**config.mk**
```make
export PLATFORM = asap7
export DESIGN_NAME = seq_display
export DESIGN_NICKNAME = d
export VERILOG_FILES = /design/src/rtl/seq_display.sv
export SDC_FILE = /design/constraint.sdc
export NUM_CORES = 1
export LEC_CHECK = 0
export ABC_AREA = 1
export BUFFER_PORTS_ARGS = -buffer_cell BUFx2_ASAP7_75t_R
export CELL_PAD_IN_SITES_DETAIL_PLACEMENT = 1
export CELL_PAD_IN_SITES_GLOBAL_PLACEMENT = 2
export CORE_AREA = 1 1 8.1 8.3
export CORNER = WC
export CTS_BUF_LIST = BUFx2_ASAP7_75t_R BUFx4_ASAP7_75t_R BUFx8_ASAP7_75t_R
export DETAILED_ROUTE_END_ITERATION = 16
export DIE_AREA = 0 0 9.1 9.3
export MAX_ROUTING_LAYER = M5
export PLACE_DENSITY_LB_ADDON = 0.1
export SLEW_MARGIN = 20
export SYNTH_ARGS = -nofsm -noshare
export SYNTH_HDL_FRONTEND = slang
export SYNTH_SLANG_ARGS = --single-unit
```
**constraint.sdc**
```tcl
# times in ps, capacitances in fF
create_clock -name clk -period 450 [get_ports clk]
set_input_delay 45 -clock clk [delete_from_list [all_inputs] [get_ports clk]]
set_output_delay 45 -clock clk [all_outputs]
set_load 2 [all_outputs]
```
**src/rtl/seq_display.sv**
```systemverilog
// Plays the round's colour sequence on the LEDs by stepping the external counter.
// Optional macro GENIUS_SPEEDUP_EN shortens the lit time as the level rises.
module seq_display #(
    parameter int unsigned ON_CYC     = 8,
    parameter int unsigned OFF_CYC    = 4,
    parameter logic [31:0] SEQ_ROM    = 32'h1B1B_E4E4
`ifdef GENIUS_SPEEDUP_EN
    ,
    parameter int unsigned SPEED_STEP = 1,
    parameter int unsigned MIN_ON_CYC = 2
`endif
) (
    input  logic       clk,
    input  logic       R,
    input  logic       start,
    input  logic [3:0] level,
    input  logic [3:0] step_idx,
    input  logic       tc,
    output logic       cnt_clr,
    output logic       step_en,
    output logic [3:0] leds,
    output logic       busy,
    output logic       done
);

    localparam int unsigned MAX_CYC = (ON_CYC > OFF_CYC) ? ON_CYC : OFF_CYC;
    localparam int unsigned TW      = $clog2(MAX_CYC) + 1;

    typedef enum logic [2:0] {
        IDLE, CLEAR, FETCH, LATCH, SHOW, GAP, DONE
    } state_t;

    state_t        state, state_d;
    logic [TW-1:0] timer, timer_d;
    logic [3:0]    steps, steps_d;
    logic [1:0]    colour, colour_d;
    logic          tc_q, tc_d;
    logic          cnt_clr_d, step_en_d, busy_d, done_d;
    logic [3:0]    leds_d;
    logic [1:0]    rom_col;
    logic [TW-1:0] on_len;

    assign rom_col = SEQ_ROM[{step_idx, 1'b0} +: 2];

`ifdef GENIUS_SPEEDUP_EN
    logic [3:0]        level_q, level_d;
    logic signed [7:0] on_raw;

    // Lit time shrinks with the level, clamped at the floor
    always_comb begin
        on_raw = $signed(8'(ON_CYC)) - $signed(8'(level_q) * 8'(SPEED_STEP));
        if (on_raw < $signed(8'(MIN_ON_CYC)))
            on_len = TW'(MIN_ON_CYC);
        else
            on_len = TW'(on_raw);
    end

    always_ff @(posedge clk or posedge R) begin
        if (R) level_q <= '0;
        else   level_q <= level_d;
    end

    always_comb begin
        level_d = level_q;
        if (state == CLEAR) level_d = level;
    end
`else
    logic unused_level;

    assign on_len       = TW'(ON_CYC);
    assign unused_level = ^level;
`endif

    always_ff @(posedge clk or posedge R) begin
        if (R) begin
            state   <= IDLE;
            timer   <= '0;
            steps   <= '0;
            colour  <= '0;
            tc_q    <= 1'b0;
            cnt_clr <= 1'b0;
            step_en <= 1'b0;
            leds    <= '0;
            busy    <= 1'b0;
            done    <= 1'b0;
        end else begin
            state   <= state_d;
            timer   <= timer_d;
            steps   <= steps_d;
            colour  <= colour_d;
            tc_q    <= tc_d;
            cnt_clr <= cnt_clr_d;
            step_en <= step_en_d;
            leds    <= leds_d;
            busy    <= busy_d;
            done    <= done_d;
        end
    end

    // Next state plus the output values that go with it, so outputs line up with state
    always_comb begin
        state_d   = state;
        timer_d   = timer;
        steps_d   = steps;
        colour_d  = colour;
        tc_d      = tc_q;
        cnt_clr_d = 1'b0;
        step_en_d = 1'b0;
        leds_d    = '0;
        busy_d    = 1'b1;
        done_d    = 1'b0;
        case (state)
            IDLE: begin
                busy_d = 1'b0;
                if (start) begin
                    state_d   = CLEAR;
                    cnt_clr_d = 1'b1;
                    busy_d    = 1'b1;
                end
            end
            CLEAR: begin
                state_d   = FETCH;
                step_en_d = 1'b1;
                steps_d   = '0;
            end
            FETCH: state_d = LATCH;
            LATCH: begin
                state_d  = SHOW;
                colour_d = rom_col;
                tc_d     = tc;
                steps_d  = (steps == 4'd15) ? steps : steps + 4'd1;
                timer_d  = on_len - TW'(1);
                leds_d   = 4'(1) << rom_col;
            end
            SHOW: begin
                if (timer == '0) begin
                    state_d = GAP;
                    timer_d = TW'(OFF_CYC - 1);
                end else begin
                    timer_d = timer - TW'(1);
                    leds_d  = 4'(1) << colour;
                end
            end
            GAP: begin
                if (timer == '0) begin
                    // Step guard stops level 0 before the counter wraps
                    if (tc_q || steps == 4'd15) begin
                        state_d = DONE;
                        done_d  = 1'b1;
                    end else begin
                        state_d   = FETCH;
                        step_en_d = 1'b1;
                    end
                end else begin
                    timer_d = timer - TW'(1);
                end
            end
            DONE: begin
                state_d = IDLE;
                busy_d  = 1'b0;
            end
            default: begin
                state_d = IDLE;
                busy_d  = 1'b0;
            end
        endcase
    end

endmodule

```
; Yosys cells after proc, flatten, opt, wreduce, memory -nomap -nowiden
; Cells that the tools add are included.
[word_totals]
register_bits = 22
word_cells = 56
output_inout_bits = 8
inputBits = 12
[classes]
shift = 3
n_reduce_logical = 9
add_sub_neg = 2
n_eq_ne = 11
muxes = 21
[op_table]
columns = cell, count
row1 = $shiftx A32 B6 Y2 const A, 1
row2 = $pmux W3 S6, 1
row3 = $mux W4, 4
row4 = $pmux W4 S2, 2
row5 = $mux W3, 4
row6 = $pmux W4 S3, 1
row7 = $ne A2 B2 Y1 const B, 5
row8 = $shl A1 B2 Y4 const A, 2
row9 = $mux W1, 7
row10 = $eq A3 B2 Y1 const B, 2
row11 = $eq A3 B3 Y1 const B, 2
row12 = $reduce_or A5 Y1, 1
row13 = $add A4 B1 Y4 const B, 1
row14 = $eq A4 B4 Y1 const B, 1
row15 = $logic_not A4 Y1, 1
row16 = $pmux W1 S2, 2
row17 = $reduce_and A2 Y1, 2
row18 = $sub A4 B1 Y4 const B, 1
row19 = $eq A3 B1 Y1 const B, 1
row20 = $logic_not A3 Y1, 1
row21 = $reduce_and A3 Y1, 1
row22 = $reduce_bool A3 Y1, 1
row23 = $reduce_bool A2 Y1, 1
row24 = $logic_or A1 B1 Y1, 1

; Logic depth before layout (Yosys ltp)
[logic_depth]
word_depth = 5
mapped_depth = 7
ltp_nobuf = 6

; Worst setup path after synthesis
; Ideal clock, no wire load.
[synth_path]
path_kind = reg2reg
start = reg timer[1]
end = reg timer[0]
t_arrival_ps = 295.2
synth_period_minus_slack_ps = 331.4
setup_slack_ps = 118.6
path_buffers = 0
stages_incl_launch_ff = 6
setup_ps = 36.2
required_ps = 413.8
path_cell_list = DFFASRHQNx1 NAND2x1 NOR2x1 NAND2x2 NAND3x1 NAND2x2
[synth_via]
elab_chain_cells = 3
elab_cells_between_ends = 5
cone_classes = 1 x eq/ne / 2 x mux / 2 x reduce/logical
[synth_rtl]
columns = element, line_no
row1 = "start, declared", 34  ; logic [TW-1:0] timer, timer_d;
row2 = "start signal, assigned", 88  ; timer <= timer_d;
row3 = $logic_not A4 Y1 *, "136, 145"
row4 = $mux W4 / $ne A2 B2 Y1 (equally long branches), --
row5 = $pmux W4 S3 / $reduce_and A2 Y1 (equally long branches), --
; Every way passes the cells marked *; elsewhere a longest branch is shown, timed or not.
; A chain may end at the register's enable or synchronous reset.

; Final worst setup path
[layout_path]
start = reg state[2]
end = reg colour[0]
[layout_via]
elab_chain_cells = 1
[layout_rtl]
columns = element, line_no
row1 = "start, declared", 33  ; state_t state, state_d;
row2 = "start signal, assigned", 87  ; state <= state_d;
row3 = $eq A3 B2 Y1, 112  ; case (state)
row4 = "end signal, assigned", 90  ; colour <= colour_d;
row5 = "end, declared", 36  ; logic [1:0] colour, colour_d;
; Every way passes these cells.

==> impl_summary.txt <==
----------------------------------------------------
[Outcome]
  Result of the run ... completed

[Placement]
  Instance area at placement ... 22.7 um2
  Final estimated routing congestion in global placement ... 0.525
  Half-perimeter wire length after detailed placement ... 258 um
  Placed cell count ... 220
  Port Buf Inserts ... 14

[Cells and area]
  Nets ... 186
  Share of the core filled with cells ... 46.6%
  Final non-filler cell area ... 23.2 um2
  Cell Count, Final, Fillers Out ... 225
  Area used by multi-input combinational logic ... 9.43 um2
  Fill cells ... 348
  Number of inserted diodes ... 0
  Storage cell area ... 8.34 um2
  Commonest non-fill, non-tap cells in the layout ... DFFASRHQNx1_ASAP7_75t_R, TIEHIx1_ASAP7_75t_R, BUFx2_ASAP7_75t_R
  Layout-stage area growth over the synthesis result ... 19.0%
  Share of cells above drive strength 1 ... 27.7%

[Global routing]
  Final global-route overflow total ... 0
  Via count of the first global-routing pass ... 1,209
  First-pass GRT wire length ... 534 um
  Pin count of the biggest net entering global routing ... 16
  All-layer global routing usage ... 6.53%

[Worst setup path]
  Critical path buffers and inverters ... 0
  Critical setup path kind ... reg -> reg
  Family with the most delay on the worst path ... simple AND/OR/NAND/NOR gates
  CP Launch Type ... register
  Launching point of the worst reg2reg path ... state[2]
  Largest fanout of any net on the critical path ... 10
  CP arrival ... 448 ps
  Cell breakdown of the critical path ... NAND2x2 > NOR2x2 > NAND2x1 > OA21x2
  Reg2Reg Depth ... 4
  Flop-to-flop setup slack ... 48 ps
  Kind of capture point of the worst setup path ... register
  CP required ... 496 ps
  Master of the slowest instance on the critical path ... DFFASRHQNx1_ASAP7_75t_R
  Delay contributed by the slowest stage of the critical path ... 159 ps
  Capture point of the worst reg-to-reg path ... colour[0]

[CTS]
  Number of sinks on the clock net ... 22
  Number of setup buffers added after CTS ... 0
  CTS tree ... done
  Clock latency on the worst-skew pair ... 72 ps
  Number of H-tree levels ... 1
  Worst-path clk slew ... 61 ps
  Number of buffers between clock root and the deepest sink ... 2
  Library cell used as clock root buffer ... BUFx2_ASAP7_75t_R
  Number of buffers created by CTS ... 3

[Power]
  Power density over the cells ... 10,300 mW/mm2
  Leakage power of the design ... 0.200 uW
  Maximum VDD drop ... 1.48 mV

[STA]
  Number of failing setup endpoints in the final timing report ... 0
  Final Skew ... 7.50 ps
  Count of pins over their slew limit ... 0
  Actual transition at the worst max-transition pin ... 196 ps
  Worst hold margin ... 2.71 ps
  Max Clk Rate ... 2490 MHz
  Period utilization ... 89.4%
  Minimum clock period ... 402 ps
  Final count of hold timing violations ... 0
  Final TNS setup ... 0 ps
  Max transition margin ... 38.9%
  RSZ-0062 raised after global routing ... false

[Synthesis]
  Number of synthesized register bits ... 22
  Post-synthesis sequential area ratio ... 42.8%
  Number of warnings printed during yosys synthesis ... 1
  Synth Instances ... 132
  Average size of a mapped cell ... 0.147 um2
  Synthesized cell area ... 19.5 um2
  Number of distinct library cells after synthesis ... 24

[Min path]
  Hold WC Path Type ... in -> reg
  Hold Path Cell Cnt ... 3
  Worst hold path endpoint ... cnt_clr
  Hold path startpoint ... start

[Route]
  Ratio of routed vias to standard cells ... 5.19
  DRC violation count after routing ... 0
  Remaining antenna violation count after routing ... 0
  Total routed wirelength ... 308 um
  Count of routing violations after the opening detailed-route iteration ... 13
  Detailed-routing iteration count for the pre-antenna-repair pass ... 2
  Routed wire length per instance ... 1.37 um
  Vias ... 1,167

[Floorplan]
  Initial core utilization ... 39.2%
  Horiz. Die Dim ... 9.10 um
  Row count ... 26
  Core Area ... 49.7 um2
  Die height ... 9.30 um
  Die Footprint ... 84.6 um2
  Top Ports ... 20

[Job]
  Maxcap violations ... 0

----------------------------------------------------
## synthesized netlist by cell type
library cell	instances	share of area, %
AOI21x1_ASAP7_75t_R	5	3.0
NAND2x1_ASAP7_75t_R	18	8.1
BUFx6f_ASAP7_75t_R	1	0.75
BUFx4f_ASAP7_75t_R	1	0.60
INVx2_ASAP7_75t_R	2	0.60
AO21x1_ASAP7_75t_R	2	0.90
OAI22x1_ASAP7_75t_R	5	3.7
INVx8_ASAP7_75t_R	1	0.75
NAND3x1_ASAP7_75t_R	4	3.3
OR3x1_ASAP7_75t_R	1	0.45
NOR2x2_ASAP7_75t_R	2	1.5
AND2x2_ASAP7_75t_R	4	1.8
TIEHIx1_ASAP7_75t_R	1	0.22
AOI211x1_ASAP7_75t_R	1	0.90
DFFASRHQNx1_ASAP7_75t_R	22	43
INVx3_ASAP7_75t_R	1	0.37
BUFx12f_ASAP7_75t_R	1	1.3
INVx1_ASAP7_75t_R	18	4.0
NOR2x1_ASAP7_75t_R	14	6.3
OA21x2_ASAP7_75t_R	4	2.1
NAND2x2_ASAP7_75t_R	6	4.5
XOR2x2_ASAP7_75t_R	3	2.5
XNOR2x2_ASAP7_75t_R	2	1.6
OAI21x1_ASAP7_75t_R	13	7.8
## logic make-up (layout without fill, tap and decap cells)
family | Yosys count | in the layout | share of synthesized area, %
other | 1 | 22 | 0.225
flip-flops | 22 | 22 | 42.8
buffers and inverters | 25 | 45 | 8.46
AO/OA/AOI/OAI | 30 | 30 | 18.4
XOR/XNOR | 5 | 5 | 4.12
AND/OR/NAND/NOR | 49 | 49 | 25.9
## where the power goes
| part | internal, uW | switching, uW |
|---|---|---|
| Clock | 11.2 | 13.9 |
| Sequential | 62.0 | 18.6 |
| Combinational | 53.2 | 79.5 |
## through the flow
step                setup WS, ps  power, uW
finish                      47.7        239
global route                34.4        250
CTS                         48.6        241
detailed placement          57.8        217
global placement            61.6        214
floorplan                    119        204
## cell type report
cell class / count / share of cell area [%]
Clock buffer: 4 / 1.70
Tap cell: 52 / 6.55
Timing Repair Buffer: 19 / 5.98
Sequential cell: 22 / 36.0
Tie cell: 22 / 4.16
Multi-Input combinational cell: 84 / 40.7
Inverter: 22 / 4.85
## sequential cells by signal (all words and copies together) (netlist names)
register  count
step_en       1
colour        2
state         3
busy          1
steps         4
tc_q          1
done          1
cnt_clr       1
leds          4
timer         4
## per-layer routing
layer | wire (um) | global-route usage, % | up-vias
M5 | 7 | 1.65 | 0
M6 | 0 | - | 0
M2 | 125 | 10.7 | 660
M3 | 161 | 10.8 | 27
M4 | 14 | 1.11 | 10
M7 | 0 | - | -
M1 | - | - | 470
## how the worst max path moves through the flow
stage / startpoint / endpoint / cells after the start
final: state[2] / colour[0] / 4
after global routing: state[2] / colour[0] / 4
after detailed placement: state[2] / colour[0] / 4
after global placement: state[2] / colour[0] / 4
after CTS: state[2] / colour[0] / 4
after floorplan: timer[1] / timer[0] / 5
## worst reg2reg max path, stage delays in order, from the launching register on
cell	delay, ps
DFFASRHQNx1_ASAP7_75t_R	159
NAND2x2_ASAP7_75t_R	63
NOR2x2_ASAP7_75t_R	56
NAND2x1_ASAP7_75t_R	57
OA21x2_ASAP7_75t_R	42
## what timing repair did
| item | 4_1_cts | 5_1_grt |
|---|---|---|
| hold endpoints to repair | 1 | 0 |
| setup endpoints to repair | 0 | 0 |
| resized for setup | 0 | 0 |
| hold buffers | 1 | 0 |
(Power assumes the default switching activity.)
